Note: the PDK is modified. The flow below ran on IHP SG13G2 with a modified .lib file, in which the cells' delays, pin capacitances and power were randomly rescaled. The results are therefore not those of the original IHP SG13G2. The other PDK files (.lef, .gds, wire RC) are unchanged.

**src/rtl/mul16_seq_mult_if.sv**
```systemverilog
// Operand/result bundle of the sequential 16-bit multiplier.
// Ports (master = requester, slave = multiplier):
//   start   : operation request and done/start handshake
//   data_in : operand bus, A then B
//   y       : product register
//   done    : result valid
//   ovf     : sticky overflow, only with MUL16_OVF_EN defined
interface mul16_seq_mult_if;

    logic        start;
    logic [15:0] data_in;
    logic [15:0] y;
    logic        done;
`ifdef MUL16_OVF_EN
    logic        ovf;
`endif

`ifdef MUL16_OVF_EN
    modport master (
        output start,
        output data_in,
        input  y,
        input  done,
        input  ovf
    );

    modport slave (
        input  start,
        input  data_in,
        output y,
        output done,
        output ovf
    );
`else
    modport master (
        output start,
        output data_in,
        input  y,
        input  done
    );

    modport slave (
        input  start,
        input  data_in,
        output y,
        output done
    );
`endif

endinterface

```
**src/rtl/mul16_seq_mult.sv**
```systemverilog
// Sequential 16-bit unsigned multiplier using repeated addition.
// Ports:
//   clk : rising-edge clock
//   rst : synchronous active-high reset
//   bus : mul16_seq_mult_if.slave (start, data_in, y, done[, ovf])
// Optional macro MUL16_OVF_EN adds a sticky overflow flag (bus.ovf).
module mul16_seq_mult (
    input  logic                  clk,
    input  logic                  rst,
    mul16_seq_mult_if.slave       bus
);

    typedef enum logic [2:0] {
        IDLE,
        LOAD_A,
        LOAD_B,
        MUL,
        DONE
    } state_t;

    state_t state;
    state_t state_nx;

    logic [15:0] a;
    logic [15:0] b;
    logic [15:0] p;
    logic [15:0] sum;
    logic        eqz;

    logic ld_a;
    logic ld_b;
    logic clr_p;
    logic ld_p;
    logic dec_b;

    assign eqz = (b == 16'd0);

    // ---------------- control FSM ----------------

    always_ff @(posedge clk) begin
        if (rst) begin
            state <= IDLE;
        end else begin
            state <= state_nx;
        end
    end

    always_comb begin
        state_nx = state;
        ld_a     = 1'b0;
        ld_b     = 1'b0;
        clr_p    = 1'b0;
        ld_p     = 1'b0;
        dec_b    = 1'b0;
        unique case (state)
            IDLE: begin
                if (bus.start) begin
                    state_nx = LOAD_A;
                end
            end
            LOAD_A: begin
                ld_a     = 1'b1;
                state_nx = LOAD_B;
            end
            LOAD_B: begin
                ld_b     = 1'b1;
                clr_p    = 1'b1;
                state_nx = MUL;
            end
            MUL: begin
                // B counts the remaining additions of A into P
                if (eqz) begin
                    state_nx = DONE;
                end else begin
                    ld_p  = 1'b1;
                    dec_b = 1'b1;
                end
            end
            DONE: begin
                // start must drop before a new request is accepted
                if (!bus.start) begin
                    state_nx = IDLE;
                end
            end
            default: begin
                state_nx = IDLE;
            end
        endcase
    end

    // ---------------- datapath ----------------

`ifdef MUL16_OVF_EN
    logic [16:0] sum_full;
    logic        ovf;

    assign sum_full = {1'b0, p} + {1'b0, a};
    assign sum      = sum_full[15:0];

    always_ff @(posedge clk) begin
        if (rst) begin
            ovf <= 1'b0;
        end else if (clr_p) begin
            ovf <= 1'b0;
        end else if (ld_p && sum_full[16]) begin
            ovf <= 1'b1;
        end
    end

    assign bus.ovf = ovf;
`else
    assign sum = p + a;
`endif

    always_ff @(posedge clk) begin
        if (rst) begin
            a <= 16'd0;
        end else if (ld_a) begin
            a <= bus.data_in;
        end
    end

    always_ff @(posedge clk) begin
        if (rst) begin
            b <= 16'd0;
        end else if (ld_b) begin
            b <= bus.data_in;
        end else if (dec_b) begin
            b <= b - 16'd1;
        end
    end

    always_ff @(posedge clk) begin
        if (rst) begin
            p <= 16'd0;
        end else if (clr_p) begin
            p <= 16'd0;
        end else if (ld_p) begin
            p <= sum;
        end
    end

    assign bus.y    = p;
    assign bus.done = (state == DONE);

endmodule

```
**src/flat_wrapper.sv**
```systemverilog
// flat-port wrapper written by rule: the top's interface ports become plain ports
module mul16_seq_mult_flat 
  (clk, rst, bus_start, bus_data_in, bus_y, bus_done);
  mul16_seq_mult_if bus_i ();
  input  logic clk;
  input  logic rst;
  input wire logic [$bits(bus_i.start)-1:0] bus_start;
  input wire logic [$bits(bus_i.data_in)-1:0] bus_data_in;
  output wire logic [$bits(bus_i.y)-1:0] bus_y;
  output wire logic [$bits(bus_i.done)-1:0] bus_done;
  assign bus_i.start = bus_start;
  assign bus_i.data_in = bus_data_in;
  assign bus_y = bus_i.y;
  assign bus_done = bus_i.done;
  mul16_seq_mult u_core (.clk(clk), .rst(rst), .bus(bus_i));
endmodule
```
**config.mk**
```make
export PLATFORM = ihp-sg13g2
export DESIGN_NAME = mul16_seq_mult_flat
export DESIGN_NICKNAME = d
export VERILOG_FILES = /design/src/rtl/mul16_seq_mult_if.sv /design/src/rtl/mul16_seq_mult.sv /design/src/flat_wrapper.sv
export SDC_FILE = /design/constraint.sdc
export NUM_CORES = 1
export LEC_CHECK = 0
export BUFFER_PORTS_ARGS = -buffer_cell sg13g2_buf_1
export CORE_UTILIZATION = 50
export CTS_CLUSTER_DIAMETER = 80
export DETAILED_ROUTE_END_ITERATION = 6
export GPL_ROUTABILITY_DRIVEN = 0
export LIB_FILES = /design/modified/sg13g2_stdcell_typ_1p20V_25C.lib
export PLACE_DENSITY = 0.82
export REMOVE_ABC_BUFFERS = 1
export SETUP_SLACK_MARGIN = 0.3
export SLEW_MARGIN = 10
export SYNTH_ARGS = -nofsm -noshare
export SYNTH_HDL_FRONTEND = slang
export SYNTH_SLANG_ARGS = --single-unit
```
**constraint.sdc**
```tcl
create_clock -name clk -period 3 [get_ports clk]
set_input_delay 0.15 -clock clk [delete_from_list [all_inputs] [get_ports clk]]
set_output_delay 0.15 -clock clk [all_outputs]
set_load 0.005 [all_outputs]
```
**ihp-sg13g2_excerpts/config.mk**
```make
# Some lines of ihp-sg13g2/config.mk
# The design's config.mk overrides what is set with ?=.
export DONT_USE_CELLS += \
sg13g2_lgcp_1 \
sg13g2_sighold \
sg13g2_slgcp_1 \
sg13g2_dfrbp_2
export IO_PLACER_V ?= Metal2
export IO_PLACER_H ?= Metal3
export MIN_ROUTING_LAYER    ?= Metal2
export MAX_ROUTING_LAYER    ?= Metal5
```
**ihp-sg13g2_excerpts/tech.lef**
```lef
# Some lines of ihp-sg13g2/lef/sg13g2_tech.lef
LAYER Metal1
  TYPE ROUTING ;
  DIRECTION HORIZONTAL ;
  PITCH 0.42 ;
  WIDTH 0.16 ;
END Metal1
LAYER Metal2
  TYPE ROUTING ;
  DIRECTION VERTICAL ;
  PITCH 0.48 ;
  WIDTH 0.20 ;
END Metal2
LAYER Metal3
  TYPE ROUTING ;
  DIRECTION HORIZONTAL ;
  PITCH 0.42 ;
  WIDTH 0.20 ;
END Metal3
LAYER Metal4
  TYPE ROUTING ;
  DIRECTION VERTICAL ;
  PITCH 0.48 ;
  WIDTH 0.20 ;
END Metal4
LAYER Metal5
  TYPE ROUTING ;
  DIRECTION HORIZONTAL ;
  PITCH 0.42 ;
  WIDTH 0.20 ;
END Metal5
# Some lines of ihp-sg13g2/lef/sg13g2_stdcell.lef
SITE CoreSite
  CLASS CORE ;
  SIZE 0.48 BY 3.78 ;
END CoreSite
```
**ihp-sg13g2_excerpts/setRC.tcl**
```tcl
# Some lines of ihp-sg13g2/setRC.tcl
# Resistance in kohm and capacitance in pF, per um of wire. Final timing uses extracted values instead.
set_layer_rc -layer Metal2 -resistance 2.53519E-03 -capacitance 1.69121E-04
set_layer_rc -layer Metal3 -resistance 1.54329E-03 -capacitance 1.82832E-04
set_layer_rc -layer Metal4 -resistance 6.31424E-04 -capacitance 1.66454E-04
set_layer_rc -layer Metal5 -resistance 6.84051E-04 -capacitance 8.57431E-05
set_wire_rc -signal -resistance 2.07259E-03 -capacitance 1.73072E-04
set_wire_rc -clock -resistance 2.48603E-03 -capacitance 1.44812E-04
```
**ihp-sg13g2_excerpts/modified/cells.lib**
```liberty
/* modified .lib: these are not the original PDK's values */
/* An excerpt, not the whole library; the values are the modified ones that the flow read. It holds,
   for a selection of cell families, the type with the most total area after synthesis of run 1.
   Some cells of the worst setup path after synthesis of run 1 are included. Some of that path's
   arcs have their delay table, with only the index points near the path's slews and loads. Where
   several tables fit an arc's edges, the slowest sets its delay; tables that set no delay on this
   path are left out. Further tables are examples, with their first few index points only. Other
   cells, attributes and tables are omitted. */
/* /design/modified/sg13g2_stdcell_typ_1p20V_25C.lib (modified) */
library (sg13g2_stdcell_typ_1p20V_25C) {
  delay_model : table_lookup;
  capacitive_load_unit (1,pf);
  leakage_power_unit : "1pW";
  time_unit : "1ns";
  voltage_unit : "1V";
  nom_voltage : 1.2;
  power_lut_template (POWER_7x7ds1) {
    variable_1 : input_transition_time;
    variable_2 : total_output_net_capacitance;
  }
  lu_table_template (TIMING_DELAY_7x7ds1) {
    variable_1 : input_net_transition;
    variable_2 : total_output_net_capacitance;
  }
  power_lut_template (passive_POWER_7x1ds1) {
    variable_1 : input_transition_time;
  }
  cell (sg13g2_a21oi_1) {
    area : 9.072;
    cell_leakage_power : 85.8578;
    pin (Y) {
      direction : "output";
      function : "!((A1*A2)+B1)";
      internal_power () {
        related_pin : "B1";
        rise_power (POWER_7x7ds1) {
          index_1 ("0.0186, 0.0966");
          index_2 ("0.001, 0.0234");
          values ( \
            "0.00205045, 0.00245955", \
            "0.0019961, 0.00223201" \
          );
        }
      }
    }
    pin (A1) {
      direction : "input";
      capacitance : 0.00301392;
    }
    pin (A2) {
      direction : "input";
      capacitance : 0.00304949;
    }
    pin (B1) {
      direction : "input";
      capacitance : 0.00287829;
    }
  }
  cell (sg13g2_a221oi_1) {
    area : 14.5152;
    pin (Y) {
      direction : "output";
      function : "!((A1*A2)+(B1*B2)+C1)";
      timing () {
        related_pin : "B2";
        timing_sense : negative_unate;
        timing_type : combinational;
        when : "(A1 * !A2 * B1 * !C1)";
        cell_rise (TIMING_DELAY_7x7ds1) {
          index_1 ("0.0186, 0.0966");
          index_2 ("0.001, 0.0234, 0.039");
          values ( \
            "0.0976758, 0.279279, 0.404179", \
            "0.124003, 0.307207, 0.43241" \
          );
        }
      }
    }
    pin (A1) {
      direction : "input";
      capacitance : 0.00296655;
    }
    pin (A2) {
      direction : "input";
      capacitance : 0.00300247;
    }
    pin (B1) {
      direction : "input";
      capacitance : 0.00292453;
    }
    pin (B2) {
      direction : "input";
      capacitance : 0.00302059;
    }
    pin (C1) {
      direction : "input";
      capacitance : 0.0028559;
    }
  }
  cell (sg13g2_and2_1) {
    area : 9.072;
    cell_leakage_power : 138.986;
    pin (X) {
      direction : "output";
      function : "(A*B)";
    }
    pin (A) {
      direction : "input";
      capacitance : 0.00249171;
    }
    pin (B) {
      direction : "input";
      capacitance : 0.0024854;
    }
  }
  cell (sg13g2_and4_1) {
    area : 14.5152;
    pin (X) {
      direction : "output";
      function : "(A*B*C*D)";
      timing () {
        related_pin : "C";
        timing_sense : positive_unate;
        timing_type : combinational;
        cell_rise (TIMING_DELAY_7x7ds1) {
          index_1 ("0.0186, 0.0966, 0.174");
          index_2 ("0.001, 0.0234");
          values ( \
            "0.147888, 0.238592", \
            "0.178744, 0.269763", \
            "0.202261, 0.294532" \
          );
        }
      }
    }
    pin (A) {
      direction : "input";
      capacitance : 0.00232237;
    }
    pin (B) {
      direction : "input";
      capacitance : 0.00244587;
    }
    pin (C) {
      direction : "input";
      capacitance : 0.00244137;
    }
    pin (D) {
      direction : "input";
      capacitance : 0.00244917;
    }
  }
  cell (sg13g2_buf_1) {
    area : 7.2576;
    cell_leakage_power : 61.7775;
    pin (X) {
      direction : "output";
      function : "A";
      timing () {
        related_pin : "A";
        timing_sense : positive_unate;
        timing_type : combinational;
        cell_rise (TIMING_DELAY_7x7ds1) {
          index_1 ("0.0186, 0.0966");
          index_2 ("0.001, 0.0234");
          values ( \
            "0.0442338, 0.10263", \
            "0.0738471, 0.132813" \
          );
        }
      }
    }
    pin (A) {
      direction : "input";
      capacitance : 0.00230866;
    }
  }
  cell (sg13g2_dfrbpq_1) {
    area : 48.9888;
    cell_leakage_power : 469.675;
    pin (Q) {
      direction : "output";
      function : "IQ";
      timing () {
        related_pin : "CLK";
        timing_sense : non_unate;
        timing_type : rising_edge;
        cell_rise (TIMING_DELAY_7x7ds1) {
          index_1 ("0.0186, 0.0966, 0.174");
          index_2 ("0.0234, 0.039");
          values ( \
            "0.186107, 0.222492", \
            "0.21815, 0.254633", \
            "0.23961, 0.276084" \
          );
        }
      }
    }
    pin (CLK) {
      direction : "input";
      capacitance : 0.00373907;
      internal_power () {
        rise_power (passive_POWER_7x1ds1) {
          index_1 ("0.0186, 0.0966");
          values ( \
            "0.0109363, 0.0105539" \
          );
        }
      }
    }
    pin (D) {
      direction : "input";
      capacitance : 0.00191649;
    }
    pin (RESET_B) {
      direction : "input";
      capacitance : 0.00686699;
    }
    ff (IQ,IQN) {
      clear : "RESET_B'";
      clocked_on : "CLK";
      next_state : "D";
    }
  }
  cell (sg13g2_inv_1) {
    area : 5.4432;
    cell_leakage_power : 40.322;
    pin (Y) {
      direction : "output";
      function : "!(A)";
      timing () {
        related_pin : "A";
        timing_sense : negative_unate;
        timing_type : combinational;
        cell_rise (TIMING_DELAY_7x7ds1) {
          index_1 ("0.0186, 0.0966, 0.174");
          index_2 ("0.001, 0.0234");
          values ( \
            "0.0224155, 0.0925376", \
            "0.0434184, 0.138843", \
            "0.0539106, 0.175523" \
          );
        }
      }
    }
    pin (A) {
      direction : "input";
      capacitance : 0.00372769;
    }
  }
  cell (sg13g2_nand2_1) {
    area : 7.2576;
    cell_leakage_power : 56.8719;
    pin (Y) {
      direction : "output";
      function : "!(A*B)";
      timing () {
        related_pin : "A";
        timing_sense : negative_unate;
        timing_type : combinational;
        cell_rise (TIMING_DELAY_7x7ds1) {
          index_1 ("0.0186, 0.0966, 0.174");
          index_2 ("0.001, 0.0234, 0.039");
          values ( \
            "0.0184016, 0.0703568, 0.105378", \
            "0.0354015, 0.104906, 0.141176", \
            "0.0438852, 0.132279, 0.172882" \
          );
        }
      }
    }
    pin (A) {
      direction : "input";
      capacitance : 0.00343426;
    }
    pin (B) {
      direction : "input";
      capacitance : 0.00354396;
    }
  }
  cell (sg13g2_nor2_1) {
    area : 7.2576;
    cell_leakage_power : 56.388;
    pin (Y) {
      direction : "output";
      function : "!(A+B)";
      internal_power () {
        related_pin : "B";
        rise_power (POWER_7x7ds1) {
          index_1 ("0.0186, 0.0966, 0.174");
          index_2 ("0.001, 0.0234");
          values ( \
            "0.00188939, 0.00224278", \
            "0.00181883, 0.00202853", \
            "0.00194916, 0.00200982" \
          );
        }
      }
    }
    pin (A) {
      direction : "input";
      capacitance : 0.00349678;
    }
    pin (B) {
      direction : "input";
      capacitance : 0.00335692;
    }
  }
  cell (sg13g2_nor4_2) {
    area : 21.7728;
    pin (Y) {
      direction : "output";
      function : "!(A+B+C+D)";
      timing () {
        related_pin : "A";
        timing_sense : negative_unate;
        timing_type : combinational;
        cell_rise (TIMING_DELAY_7x7ds1) {
          index_1 ("0.0966, 0.174, 0.3294");
          index_2 ("0.001, 0.0468");
          values ( \
            "0.161259, 0.486302", \
            "0.180911, 0.509352", \
            "0.207606, 0.549849" \
          );
        }
      }
    }
    pin (A) {
      direction : "input";
      capacitance : 0.00662271;
    }
    pin (B) {
      direction : "input";
      capacitance : 0.00657473;
    }
    pin (C) {
      direction : "input";
      capacitance : 0.00652287;
    }
    pin (D) {
      direction : "input";
      capacitance : 0.00636407;
    }
  }
  cell (sg13g2_o21ai_1) {
    area : 9.072;
    cell_leakage_power : 60.7872;
    pin (Y) {
      direction : "output";
      function : "!((A1+A2)*B1)";
      timing () {
        related_pin : "A1";
        timing_sense : negative_unate;
        timing_type : combinational;
        cell_rise (TIMING_DELAY_7x7ds1) {
          index_1 ("0.0186, 0.0966, 0.174");
          index_2 ("0.001, 0.0234, 0.039");
          values ( \
            "0.0594889, 0.199028, 0.294576", \
            "0.08486, 0.227868, 0.323668", \
            "0.101357, 0.252551, 0.348701" \
          );
        }
      }
    }
    pin (A1) {
      direction : "input";
      capacitance : 0.0030344;
    }
    pin (A2) {
      direction : "input";
      capacitance : 0.00300654;
    }
    pin (B1) {
      direction : "input";
      capacitance : 0.00288867;
    }
  }
  cell (sg13g2_or2_1) {
    area : 9.072;
    cell_leakage_power : 88.4691;
    pin (X) {
      direction : "output";
      function : "(A+B)";
    }
    pin (A) {
      direction : "input";
      capacitance : 0.00237;
    }
    pin (B) {
      direction : "input";
      capacitance : 0.00220524;
    }
  }
  cell (sg13g2_or3_1) {
    area : 12.7008;
    pin (X) {
      direction : "output";
      function : "(A+B+C)";
      timing () {
        related_pin : "C";
        timing_sense : positive_unate;
        timing_type : combinational;
        cell_fall (TIMING_DELAY_7x7ds1) {
          index_1 ("0.0186, 0.0966");
          index_2 ("0.001, 0.0234, 0.039");
          values ( \
            "0.0889856, 0.148014, 0.178357", \
            "0.111631, 0.171174, 0.201277" \
          );
        }
      }
    }
    pin (A) {
      direction : "input";
      capacitance : 0.00249046;
    }
    pin (B) {
      direction : "input";
      capacitance : 0.00242652;
    }
    pin (C) {
      direction : "input";
      capacitance : 0.00230696;
    }
  }
  cell (sg13g2_tiehi) {
    area : 7.2576;
    cell_leakage_power : 29.6137;
    pin (L_HI) {
      direction : "output";
      function : "1";
    }
  }
  cell (sg13g2_xnor2_1) {
    area : 14.5152;
    cell_leakage_power : 105.174;
    pin (Y) {
      direction : "output";
      function : "!(A^B)";
    }
    pin (A) {
      direction : "input";
      capacitance : 0.00618397;
    }
    pin (B) {
      direction : "input";
      capacitance : 0.00559714;
    }
  }
  cell (sg13g2_xor2_1) {
    area : 14.5152;
    pin (X) {
      direction : "output";
      function : "(A^B)";
      timing () {
        related_pin : "B";
        timing_sense : positive_unate;
        timing_type : combinational;
        when : "!A";
        cell_fall (TIMING_DELAY_7x7ds1) {
          index_1 ("0.0186, 0.0966, 0.174");
          index_2 ("0.001, 0.0234");
          values ( \
            "0.0858224, 0.150389", \
            "0.118909, 0.185006", \
            "0.141439, 0.209199" \
          );
        }
      }
    }
    pin (A) {
      direction : "input";
      capacitance : 0.0063198;
    }
    pin (B) {
      direction : "input";
      capacitance : 0.00564917;
    }
  }
}
```
The following results are with the modified .lib, not the original.
# --- Word level (Yosys, flattened, before mapping) ---
# Cells that the tools add are included.
word_totals:
  regBits: 51
  output_inout_bits: 17
classes:
  n_addsub: 2
  eq_ne: 7
  n_mux: 10
  n_reduce_logical: 5
op_table:
  columns: ["operator", "count"]
  rows:
  - ["$mux 16", 2]
  - ["$add 16x16->16", 1]
  - ["$logic_not 16->1", 1]
  - ["$sub 16x1->16 const B", 1]
  - ["$pmux 3 s5", 1]
  - ["$mux 3", 3]
  - ["$eq 3x2->1 const B", 2]
  - ["$mux 1", 4]
  - ["$ne 2x2->1 const B", 2]
  - ["$eq 3x1->1 const B", 1]
  - ["$eq 3x3->1 const B", 1]
  - ["$logic_not 3->1", 1]
  - ["$reduce_and 3->1", 1]
  - ["$ne 2x1->1 const B", 1]
  - ["$reduce_bool 2->1", 1]
  - ["$reduce_or 2->1", 1]

# --- Logic depth before layout (Yosys ltp) ---
# Gate-level depths: netlist of run 1.
depth:
  ltp_word: 5
  mapped_depth: 11
  ltp_nobuf: 10

# --- Least setup slack after synthesis of run 1 ---
# OpenSTA, ideal clock, no wires.
synth_timing:
  path_type: "register to register"
  startpoint: "register u_core.p[5], in the netlist u_core.bus.y[5]"
  endpoint: "register u_core.p[15], in the netlist u_core.bus.y[15]"
  t_arrival_ns: 1.457
  t_required_ns: 2.894
  setup_slack_ns: 1.437
  stages_incl_launch_ff: 11
  path_buffers: 0
  cell_sequence: "dfrbpq_1 > xor2_1 > and4_1 > a221oi_1 > nor4_2 > a21oi_2 > a221oi_1 > nor3_1 > xor2_1 > or3_1 > a21oi_1"
synth_between:
  elab_chain_len: 1
synth_lines:
  columns: ["element", "line_no", "text"]
  rows:
  - ["from (decl)", "mul16_seq_mult.sv:26", "logic [15:0] p;"]
  - ["from (signal assigned)", "mul16_seq_mult.sv:139", "p <= sum;"]
  - ["$add 16x16->16", "mul16_seq_mult.sv:112", "assign sum = p + a;"]
# No other way between the ends.
# A chain may end at the register's enable or synchronous reset.

# --- Worst setup path after layout of run 1 ---
layout_timing:
  startpoint: "register u_core.p[0], in the netlist u_core.bus.y[0]"
  endpoint: "register u_core.p[15], in the netlist u_core.bus.y[15]"
# Same word-level chain as after synthesis.

# --- Cells and area after synthesis of run 1, for the excerpt's cell types ---
synth_cells_by_type:
  columns: ["lib_cell", "count", "total_area_um2"]
  rows:
  - ["dfrbpq_1", 51, 2498.4]
  - ["a21oi_1", 45, 408.2]
  - ["nor2_1", 55, 399.2]
  - ["nand2_1", 49, 355.6]
  - ["xnor2_1", 20, 290.3]
  - ["o21ai_1", 25, 226.8]
  - ["xor2_1", 14, 203.2]
  - ["a221oi_1", 6, 87.1]
  - ["buf_1", 12, 87.1]
  - ["inv_1", 12, 65.3]
  - ["and2_1", 7, 63.5]
  - ["or2_1", 5, 45.4]
  - ["nor4_2", 2, 43.5]
  - ["or3_1", 3, 38.1]
  - ["and4_1", 2, 29.0]
  - ["tiehi", 1, 7.3]
  - ["other types (15)", 53, 571.3]
  - ["total", 362, 5419.4]

# --- Slew, load and delay along the worst setup path after synthesis of run 1 ---
# OpenSTA, ideal clock, no wires.
synth_launch:
  path_type: "register to register"
  launch_clk_at_ns: 0.0000
synth_path_arcs:
  columns: ["lib_cell", "arc", "edge_in_out", "in_slew_ns", "fanout", "output_load_pF", "cell_delay_ns"]
  rows:
  - ["dfrbpq_1", "CLK->Q", "rise->rise", 0.0000, 5, 0.0235, 0.1786]
  - ["xor2_1", "A->X", "rise->rise", 0.0868, 1, 0.0025, 0.1197]
  - ["and4_1", "C->X", "rise->rise", 0.0568, 3, 0.0086, 0.1940]
  - ["a221oi_1", "A2->Y", "rise->fall", 0.0660, 2, 0.0092, 0.1027]
  - ["nor4_2", "A->Y", "fall->rise", 0.1112, 3, 0.0139, 0.2565]
  - ["a21oi_2", "A1->Y", "rise->fall", 0.2119, 3, 0.0089, 0.1006]
  - ["a221oi_1", "B2->Y", "fall->rise", 0.0698, 1, 0.0034, 0.1347]
  - ["nor3_1", "A->Y", "rise->fall", 0.1041, 1, 0.0056, 0.0882]
  - ["xor2_1", "B->X", "fall->fall", 0.0574, 2, 0.0050, 0.1141]
  - ["or3_1", "C->X", "fall->fall", 0.0738, 1, 0.0030, 0.1103]
  - ["a21oi_1", "A2->Y", "fall->rise", 0.0274, 1, 0.0019, 0.0577]
synth_capture:
  t_arrival_ns: 1.4571
  t_required_ns: 2.8942
  setup_slack_ns: 1.4371

The following results are with the modified .lib, not the original.
==> results of run 1 <==
## cell type report
| cell class | instances | area (µm²) | area share [%] |
|---|---|---|---|
| multi-input cells | 285 | 2750 | 43.9 |
| flip-flops and latches | 51 | 2500 | 39.9 |
| inverters | 12 | 65.3 | 1.04 |
| clock buffers | 14 | 203 | 3.25 |
| tie cells | 51 | 370 | 5.91 |
| repair buffers | 52 | 377 | 6.03 |
## worst max-delay path, cell delays in order (launching register included)
cell and delay (ps):
sg13g2_dfrbpq_1 190, sg13g2_a22oi_1 90, sg13g2_o21ai_1 220, sg13g2_a221oi_1 170, sg13g2_nor4_2 330, sg13g2_a21oi_2 130
sg13g2_a221oi_1 160, sg13g2_nor3_1 100, sg13g2_xor2_1 130, sg13g2_or3_1 120, sg13g2_a21oi_1 60
## cells in the mapped netlist (6+ instances only)
master	n
sg13g2_xnor2_1	20
sg13g2_dfrbpq_1	51
sg13g2_a221oi_1	6
sg13g2_nor2_1	55
sg13g2_nor3_1	13
sg13g2_nand2_1	49
sg13g2_and2_1	7
sg13g2_xor2_1	14
sg13g2_inv_1	12
sg13g2_a21oi_1	45
sg13g2_buf_1	12
sg13g2_o21ai_1	25
sg13g2_nand2b_1	7
## layer usage
metal | GRT usage [%] | part of all wire, %
Metal5 | 0 | 0
Metal3 | 10.0 | 41
Metal4 | 0 | 4.5
Metal2 | 18.8 | 54
## cell usage in the layout (no fill, tap or decap), types with 12 or more instances in the layout
| cell type | count |
|---|---|
| sg13g2_nor2_1 | 55 |
| sg13g2_buf_1 | 52 |
| sg13g2_dfrbpq_1 | 51 |
| sg13g2_tiehi | 51 |
| sg13g2_nand2_1 | 49 |
| sg13g2_a21oi_1 | 45 |
| sg13g2_o21ai_1 | 25 |
| sg13g2_xnor2_1 | 20 |
| sg13g2_xor2_1 | 14 |
| sg13g2_buf_4 | 14 |
| sg13g2_nor3_1 | 13 |
| sg13g2_inv_1 | 12 |
## worst max path at each step
stage / start / end / slack (ps) / cells past startpoint
2_1_floorplan: u_core.state[0] / u_core.b[14] / 1310 / 10
3_3_place_gp: u_core.bus.y[0] / u_core.bus.y[15] / 1300 / 10
3_5_place_dp: u_core.bus.y[0] / u_core.bus.y[15] / 1210 / 10
4_1_cts: u_core.bus.y[0] / u_core.bus.y[15] / 1190 / 10
5_1_grt: u_core.bus.y[0] / u_core.bus.y[15] / 1010 / 10
6_report: u_core.bus.y[0] / u_core.bus.y[15] / 1180 / 10
## sequential cells by signal, indices dropped and copies added (netlist names)
name,cells
u_core.bus.y,16
u_core.a,16
u_core.state,3
u_core.b,16
## power by group through the flow
stage | sequential [mW] | combinational, mW | clock [mW]
global route | 0.995 | 0.182 | 0.434
finish | 0.993 | 0.163 | 0.399
floorplan | 1.00 | 0.113 | 0
global placement | 1.00 | 0.156 | 0
detailed placement | 1.01 | 0.160 | 0
CTS | 0.992 | 0.161 | 0.406
## cells by family (layout without fill, tap and decap cells)
group | count (synthesis) | after routing | share of synthesized area [%]
flops | 51 | 51 | 46.1
compound gates | 87 | 87 | 15.8
simple gates | 164 | 164 | 25.8
buf+inv | 25 | 78 | 3.08
xor+xnor | 34 | 34 | 9.11
other cells | 1 | 51 | 0.134
==> impl_metrics.tcl, run 1 <==
set metrics [dict create \
    status "completed" \
    fin_util_pct 59.2 \
    power.clock.fraction_pct 25.7 \
    grt-ovfl-total 0 \
    synth-seq-area-share_pct 46.1 \
    dr_wl_metal3_mm 3.86 \
    critical_path_fanouts_max 5 \
    vdd.ir_drop.worst_uv 3190 \
    totalWireLength_mm 9.35 \
    global_route_wire_length_before_repair_mm 15.5 \
    max_slew.worst_pin.slew_ps 306 \
    clk_root_buffer_cell "sg13g2_buf_4" \
    timing.critical_path.from_type "register" \
    flow.area_growth_from_synthesis_pct 15.5 \
    timing.final.setup_violations 0 \
    cts-buffers-inserted 9 \
    sw_frac_of_total_pct 19.7 \
    antennaDiodeCount 0 \
    r2r-end "u_core.bus.y[15]" \
    fin_setup_tns_ps 0 \
    drt-metal2-wl_mm 5.06 \
    static-leakage-power_nw 163 \
    drt_iter0_markers 174 \
    vias 2620 \
    number_of_synthesized_register_bits 51 \
    layout-drive-gt1-share_pct 4.73 \
    syn_area_um2 5420 \
    grt_start_max_net_pins 9 \
    worst_clock_skew_ps 4.30 \
    finalHoldWorstSlack_ps 100 \
    fill_cell_instance_count_of_the_final_layout 588 \
    pre_cts_ws_ps 1210 \
    part_of_the_power_in_registers_pct 63.9 \
    cts_num_sinks 51 \
    worstHoldPathType "in2reg" \
    rr_worst_depth 10 \
    cellInternalPower_mw 1.25 \
    postSynthCellCount 362 \
    grt_pass1_vias 2573 \
    final_cell_area_um2 6260 \
    power.total_mw 1.55 \
    report.final.hold_viol_count 0 \
    die_h_um 139 \
    worst-setup-path-type "reg2reg" \
    finish.cell_count_without_fillers 465 \
    total_switching_power_mw 0.306 \
    drtAntennaViolNets 0 \
    metal4RoutedLength_um 423 \
    cp-end-kind "register" \
    final.min_clock_period_ps 1820 \
    hold-path-endpoint "u_core.a[4]" \
    clkLatencyLatePin_ps 210 \
    globalRouteTotalUtil_pct 6.93 \
    max_cap_violations 0 \
    post-route-drc-count 0 \
    die_width_um 139 \
    cts_setup_buffers 0 \
    effective_utilization_at_floorplan_pct 51.2 \
    clk_path_buf_depth 2 \
    die-area_um2 19400 \
    worst_hold_path.num_cells 3 \
    i_o_pin_count 36 \
    post_place_instance_area_um2 6060 \
    clock.fmax_ghz 0.550 \
    cts_resized 0 \
    clock_transition_time_at_the_flip_flop_clock_pins_of_the_worst_setup_and_hold_paths_ps 50 \
    critPathArrivalTime_ps 1920 \
    post-synth-top-area-cell "sg13g2_dfrbpq_1" \
    crit_required_ps 3100 \
    timing.final.crit_share_pct 60.6 \
    placeableCoreArea_um2 10600 \
    fanout_violations 0 \
    powerDensity_nw_per_um2 248 \
    finalWorstSetupSlack_ps 1180 \
    r2r_setup_slack_ps 1180 \
    dp_cells 451 \
    std_cell_rows 27 \
    r2r-start "u_core.bus.y[0]" \
    buffer_ports.inserted 35 \
    yosys_most_used_dff "sg13g2_dfrbpq_1" \
    holdBufCountCts 0 \
    power.combinational.fraction_pct 10.5 \
    routed_wire_length_per_instance_um 20.1 \
    nWellTaps 0 \
    yosys-top-cells-area "sg13g2_dfrbpq_1 46%, sg13g2_a21oi_1 7.5%, sg13g2_nor2_1 7.4%" \
    postSynthAreaPerCell_um2 15.0 \
    clock_tree.htree_level_count 3 \
    setup_repair_after_global_routing_missed_its_margin "false" \
    relSlewSlack_pct 87.8 \
    clock_tree_from_tritoncts "built" \
    hold_start "bus_data_in[4]" \
    synth.top_cell.area_share_pct 46.1 \
    synth.yosys.warnings 1 \
    drt_first_pass_iters 4 \
    slew_viol_final 0 \
    routed_via_density 5.63 \
    grt_antenna_before_repair 0 \
    finish.net_count 481 \
    place_hpwl_mm 7.46 \
    ys_types 31 \
]
Note: power is estimated with default switching activity, not from simulation.
==> inputs of run 2 (changes only) <==
PLACE_DENSITY = 0.85   (was 0.82)
clock period = 1.6 ns   (was 3 ns; I/O delays follow)
The following results are with the modified .lib, not the original.
==> run 2 against run 1 <==
- the run now ends with negative setup slack unresolved
- critical path depth up 1
- via count up 15%
- final cell count up 16%
- fmax up 10%
- first-iteration DRC count up 74%
- design area up 14%
- power up 96%
- hold slack worse by 71 ps
- die area unchanged
- wire length up 25%
- count of clock-buffer cells in the layout unchanged
- critical path type unchanged
- largest cell class unchanged
- largest power group unchanged
==> impl_metrics.tcl, run 2 (same netlist as run 1, synthesis figures left out) <==
set metrics [dict create \
    commonest_cells_after_routing_fill_and_taps_aside "100 x sg13g2_buf_1, 51 x sg13g2_tiehi, 48 x sg13g2_nand2_1" \
    grt-ovfl-total 0 \
    final_common_cell "sg13g2_buf_1" \
    slew_viol_final 0 \
    worstHoldPathType "in2reg" \
    clk_path_buf_depth 2 \
    post-route-drc-count 0 \
    vias 3024 \
    powerDensity_nw_per_um2 425 \
    drtAntennaViolNets 0 \
    cp-end-kind "register" \
    timing.final.setup_violations 3 \
    finalWorstSetupSlack_ps -52.3 \
    die-area_um2 19400 \
    r2r-start "u_core.bus.y[4]" \
    fanout_violations 0 \
    setup_repair_after_global_routing_missed_its_margin "true" \
    clock_transition_time_at_the_flip_flop_clock_pins_of_the_worst_setup_and_hold_paths_ps 50 \
    drt_first_pass_iters 4 \
    cts-buffers-inserted 9 \
    metal4RoutedLength_um 745 \
    worst-setup-path-type "reg2reg" \
    layout-drive-gt1-share_pct 19.1 \
    status "complete, but fails checks" \
    dr_wl_metal3_mm 4.22 \
    place_hpwl_mm 7.78 \
    rr_worst_depth 11 \
    max_cap_violations 0 \
    crit_required_ps 1710 \
    drt-metal2-wl_mm 6.70 \
    nWellTaps 0 \
    finalHoldWorstSlack_ps 29.5 \
    final.min_clock_period_ps 1650 \
    finish.net_count 554 \
    drt_iter0_markers 302 \
    r2r_setup_slack_ps -50 \
    worst_clock_skew_ps 5.46 \
    r2r-end "u_core.bus.y[15]" \
    effective_utilization_at_floorplan_pct 51.2 \
    clock.fmax_ghz 0.605 \
    vdd.ir_drop.worst_uv 3650 \
    i_o_pin_count 36 \
    clock_tree.htree_level_count 3 \
    totalWireLength_mm 11.7 \
    routed_via_density 5.62 \
    clkLatencyLatePin_ps 210 \
    fin_util_pct 67.6 \
    grt_pass1_vias 2878 \
    clk_root_buffer_cell "sg13g2_buf_4" \
    critPathArrivalTime_ps 1760 \
    grt_start_max_net_pins 9 \
    timing.critical_path.from_type "register" \
    globalRouteTotalUtil_pct 7.87 \
    cts_num_sinks 51 \
    hold-path-endpoint "u_core.a[10]" \
    die_h_um 139 \
    fin_setup_tns_ps -68.7 \
    relSlewSlack_pct 88.0 \
    worst_hold_path.num_cells 3 \
    grt_antenna_before_repair 0 \
    power.total_mw 3.04 \
    clock_tree_from_tritoncts "built" \
    routed_wire_length_per_instance_um 21.7 \
    std_cell_rows 27 \
    antennaDiodeCount 0 \
    critical_path_fanouts_max 4 \
    global_route_wire_length_before_repair_mm 17.5 \
    hold_start "bus_data_in[10]" \
    static-leakage-power_nw 145 \
    max_slew.worst_pin.slew_ps 301 \
    failed_checks "negative setup slack" \
    placeableCoreArea_um2 10600 \
    flow.area_growth_from_synthesis_pct 32.1 \
    pre_cts_ws_ps -31.4 \
    buffer_ports.inserted 35 \
    timing.final.crit_share_pct 103 \
    report.final.hold_viol_count 0 \
    die_width_um 139 \
]
-- run 2: cell types whose count changed in the layout (fill, tap and decap cells not counted), moves of 5 or more --
cell,before,now
sg13g2_dfrbpq_2,0,21
sg13g2_nor3_1,13,5
sg13g2_nor3_2,3,11
sg13g2_a21oi_1,45,33
sg13g2_buf_1,52,100
sg13g2_buf_8,0,5
sg13g2_a21oi_2,1,13
sg13g2_nor2_2,0,10
sg13g2_nor2_1,55,45
sg13g2_dfrbpq_1,51,30
sg13g2_buf_2,0,19
-- run 2: critical path: stages (launching register included) --
cell and delay [ps]:
sg13g2_dfrbpq_2 180, sg13g2_xor2_1 120, sg13g2_and4_1 200, sg13g2_a221oi_1 120, sg13g2_nor4_2 210, sg13g2_buf_1 110
sg13g2_a21oi_2 60, sg13g2_a221oi_1 170, sg13g2_nor3_2 80, sg13g2_xor2_1 120, sg13g2_or3_1 120, sg13g2_a21oi_1 60
-- run 2: routing by layer --
| layer | global-route usage, % | share of wire [%] |
|---|---|---|
| Metal4 | 0.338 | 6.4 |
| Metal3 | 10.6 | 36 |
| Metal2 | 22.0 | 57 |
| Metal5 | 0 | 0.069 |
-- run 2: timing repair --
item,in CTS,in global routing
pin swaps,31,28
gates resized for setup,56,31
setup endpoints to repair,29,26
hold buffers,0,0
setup buffers,36,21
-- run 2: area by class of cell --
class	count	area, µm²
multi-input combinational	285	2920
clock buffer	14	203
sequential	51	2540
timing repair buffer	125	1060
inverter	12	65.3
tie	51	370
fill	520	3420
-- run 2: where the power goes --
part           switching [mW]  internal, mW  total (mW)
Combinational           0.238         0.187       0.425
Clock                   0.344         0.408       0.752
Sequential             0.0460          1.82        1.86
Total                   0.629          2.41        3.04
-- run 2: worst max path at each step --
| stage | startpoint | end | slack (ps) | cells past startpoint |
|---|---|---|---|---|
| after floorplan | u_core.state[0] | u_core.b[14] | -90 | 10 |
| after global placement | u_core.bus.y[1] | u_core.bus.y[15] | 60 | 10 |
| after detailed placement | u_core.a[5] | u_core.bus.y[15] | -30 | 10 |
| after CTS | u_core.bus.y[5] | u_core.bus.y[15] | -3 | 10 |
| after global routing | u_core.a[3] | u_core.bus.y[15] | -120 | 11 |
| final | u_core.bus.y[4] | u_core.bus.y[15] | -50 | 11 |
-- run 2: metrics by stage --
stage | instances | cell area [µm²]
3_3_place_gp | 467 | 6170
6_report | 538 | 7160
5_1_grt | 538 | 7160
3_5_place_dp | 467 | 6170
4_1_cts | 517 | 6870
2_1_floorplan | 399 | 5680
==> inputs of run 3 (changes only) <==
ABC_AREA = 1   (was default)
ABC_CLOCK_PERIOD_IN_PS = 1300   (was default)
clock period = 1.3 ns   (was 1.6 ns; I/O delays follow)
The following results are with the modified .lib, not the original.
==> run 3 against run 2 <==
- the run still ends with negative setup slack unresolved
- first-iteration DRC count rose by 26%
- die area rose by 3.5%
- register-to-register slack got worse by 660 ps
- power rose by 120%
- synthesized cell count rose by 9.7%
- fmax fell by 18%
- critical endpoint is now u_core.b[2]
- sequential power rose by 37%
- non-clock buffer count rose by 94
- setup slack got worse by 660 ps
- clock power rose by 21%
- final cell count rose by 23%
==> impl_metrics.tcl, run 3 <==
set metrics [dict create \
    final_cell_area_um2 7850 \
    postSynthCellCount 397 \
    synth.top_cell.area_share_pct 44.0 \
    fin_setup_tns_ps -20220 \
    relSlewSlack_pct 84.4 \
    die_width_um 142 \
    clkLatencyLatePin_ps 210 \
    final.min_clock_period_ps 2010 \
    buffer_ports.inserted 35 \
    clock_tree.htree_level_count 3 \
    die_h_um 142 \
    status "complete, but fails checks" \
    report.final.hold_viol_count 0 \
    cp-end-kind "register" \
    ys_top_cells_by_count "68 x sg13g2_nand2_1, 56 x sg13g2_o21ai_1, 51 x sg13g2_dfrbpq_1, 49 x sg13g2_a21oi_1, 46 x sg13g2_inv_1" \
    setup_repair_after_global_routing_missed_its_margin "true" \
    critPathArrivalTime_ps 2120 \
    clock_tree_from_tritoncts "built" \
    dp_cells 538 \
    worst-setup-path-type "reg2reg" \
    critical_path.most_common_cell "sg13g2_buf_1" \
    path_buf_inv 22 \
    worstHoldPathType "in2reg" \
    crit_path_top_delay_cell "sg13g2_dfrbpq_2" \
    failed_checks "negative setup slack" \
    clock.fmax_ghz 0.497 \
    post-route-drc-count 0 \
    drt_first_pass_iters 4 \
    die-area_um2 20000 \
    totalWireLength_mm 14.4 \
    max_cap_violations 0 \
    drt_iter0_markers 381 \
    timing.critical_path.from_type "register" \
    postSynthAreaPerCell_um2 14.3 \
    cpLargestDelayFamily "buffers and inverters" \
    post_place_instance_area_um2 6650 \
    flow.area_growth_from_synthesis_pct 38.5 \
    clock_transition_time_at_the_flip_flop_clock_pins_of_the_worst_setup_and_hold_paths_ps 50 \
    commonest_cells_after_routing_fill_and_taps_aside "180 x sg13g2_buf_1, 66 x sg13g2_nand2_1, 56 x sg13g2_o21ai_1" \
    final_common_cell "sg13g2_buf_1" \
    effective_utilization_at_floorplan_pct 52.4 \
    grt-ovfl-total 0 \
    timing.final.setup_violations 35 \
    max_slew.worst_pin.slew_ps 391 \
    slew_viol_final 0 \
    syn_area_um2 5670 \
    grt_pass1_vias 3449 \
    routed_via_density 5.55 \
    i_o_pin_count 36 \
    place_hpwl_mm 7.99 \
    yosys.cell_count.top_type "sg13g2_nand2_1" \
    global_route_wire_length_before_repair_mm 21.5 \
    placeableCoreArea_um2 10800 \
    clk_root_buffer_cell "sg13g2_buf_4" \
    finish.net_count 680 \
    critical_path_fanouts_max 2 \
    worst_clock_skew_ps 6.06 \
    layout-drive-gt1-share_pct 16.4 \
    grt_start_max_net_pins 9 \
    vdd.ir_drop.worst_uv 11500 \
    number_of_synthesized_register_bits 51 \
    synth-seq-area-share_pct 44.0 \
    cts-buffers-inserted 9 \
    clk_path_buf_depth 2 \
    cts_num_sinks 51 \
    antennaDiodeCount 0 \
    ys_types 25 \
    yosys-top-cells-area "sg13g2_dfrbpq_1 44%, sg13g2_o21ai_1 9.0%, sg13g2_nand2_1 8.7%" \
    synth.yosys.warnings 1 \
    yosys_most_used_dff "sg13g2_dfrbpq_1" \
    routed_wire_length_per_instance_um 21.6 \
    cpPeakStageDelay_ps 160 \
    timing.final.crit_share_pct 155 \
    drtAntennaViolNets 0 \
    nWellTaps 0 \
    fanout_violations 0 \
    finalWorstSetupSlack_ps -713 \
    std_cell_rows 27 \
    power.total_mw 6.72 \
    fin_util_pct 72.5 \
    post-synth-top-area-cell "sg13g2_dfrbpq_1" \
    grt_antenna_before_repair 0 \
    static-leakage-power_nw 141 \
    crit_required_ps 1400 \
    finish.cell_count_without_fillers 664 \
    globalRouteTotalUtil_pct 9.58 \
    vias 3682 \
    powerDensity_nw_per_um2 856 \
]
[run 3: report_power, final]
group | switching [mW] | internal [mW]
Clock | 0.409 | 0.501
Combinational | 1.55 | 1.70
Sequential | 0.123 | 2.43
[run 3: layout make-up]
| class | instances | area (µm²) |
|---|---|---|
| Multi-Input combinational cell | 278 | 2730 |
| Clock buffer | 14 | 203 |
| Tie cell | 51 | 370 |
| Fill cell | 477 | 2970 |
| Inverter | 51 | 294 |
| Sequential cell | 51 | 2500 |
| Timing Repair Buffer | 219 | 1760 |
[run 3: per-stage QoR]
stage               hold WS (ps)  setup slack [ps]
floorplan                    112              -640
detailed placement           244              -400
global route                13.1              -805
CTS                         16.4              -369
finish                      34.7              -713
global placement             241              -285
[run 3: logic make-up after synthesis]
kind of cell,count (synthesis),synth area share [%]
XOR/XNOR,22,5.63
flip-flops,51,44.0
other,1,0.128
buffers and inverters,67,8.96
AO/OA/AOI/OAI,125,21.9
AND/OR/NAND/NOR,131,19.3
[run 3: worst paths after layout]
| kind | end | slack, ps | cells after the start | from |
|---|---|---|---|---|
| worst min-delay path | u_core.b[15] | 30 | 3 | bus_data_in[15] |
| worst max-delay path | u_core.b[2] | -710 | 27 | u_core.b[1] |
| worst max register to register | u_core.b[2] | -710 | 27 | u_core.b[1] |
| worst min register to register | u_core.a[15] | 270 | 2 | u_core.a[15] |
[run 3: what timing repair did]
item | CTS | global route
setup buffers | 96 | 16
pin swaps | 8 | 20
gates cloned | 0 | 0
setup endpoints to repair | 35 | 43
gates resized for setup | 9 | 39
hold buffers | 0 | 0
[run 3: routing by layer]
| layer | share of wire [%] | up-vias | wire length (µm) | track usage (%) |
|---|---|---|---|---|
| Metal5 | 0.18 | - | 26 | 0 |
| Metal1 | - | 1809 | - | - |
| Metal2 | 49 | 1567 | 7070 | 25.6 |
| Metal3 | 34 | 304 | 4920 | 12.0 |
| Metal4 | 16 | 2 | 2340 | 2.72 |
[run 3: worst reg2reg max path, stage delays in order, from the launching register on]
cell	delay, ps
sg13g2_dfrbpq_2	160
sg13g2_nor3_2	150
sg13g2_buf_1	90
sg13g2_buf_1	50
sg13g2_buf_1	50
sg13g2_buf_1	50
sg13g2_buf_1	50
sg13g2_buf_1	60
sg13g2_buf_2	70
sg13g2_buf_1	50
sg13g2_buf_1	60
sg13g2_buf_1	60
sg13g2_buf_1	60
sg13g2_buf_1	60
sg13g2_buf_1	60
sg13g2_buf_2	60
sg13g2_buf_1	60
sg13g2_buf_1	70
sg13g2_buf_1	70
sg13g2_buf_1	70
sg13g2_buf_1	70
sg13g2_buf_1	70
sg13g2_buf_2	70
sg13g2_nand2b_1	60
sg13g2_inv_1	40
sg13g2_nand2_1	30
sg13g2_o21ai_1	60
sg13g2_a21oi_1	90
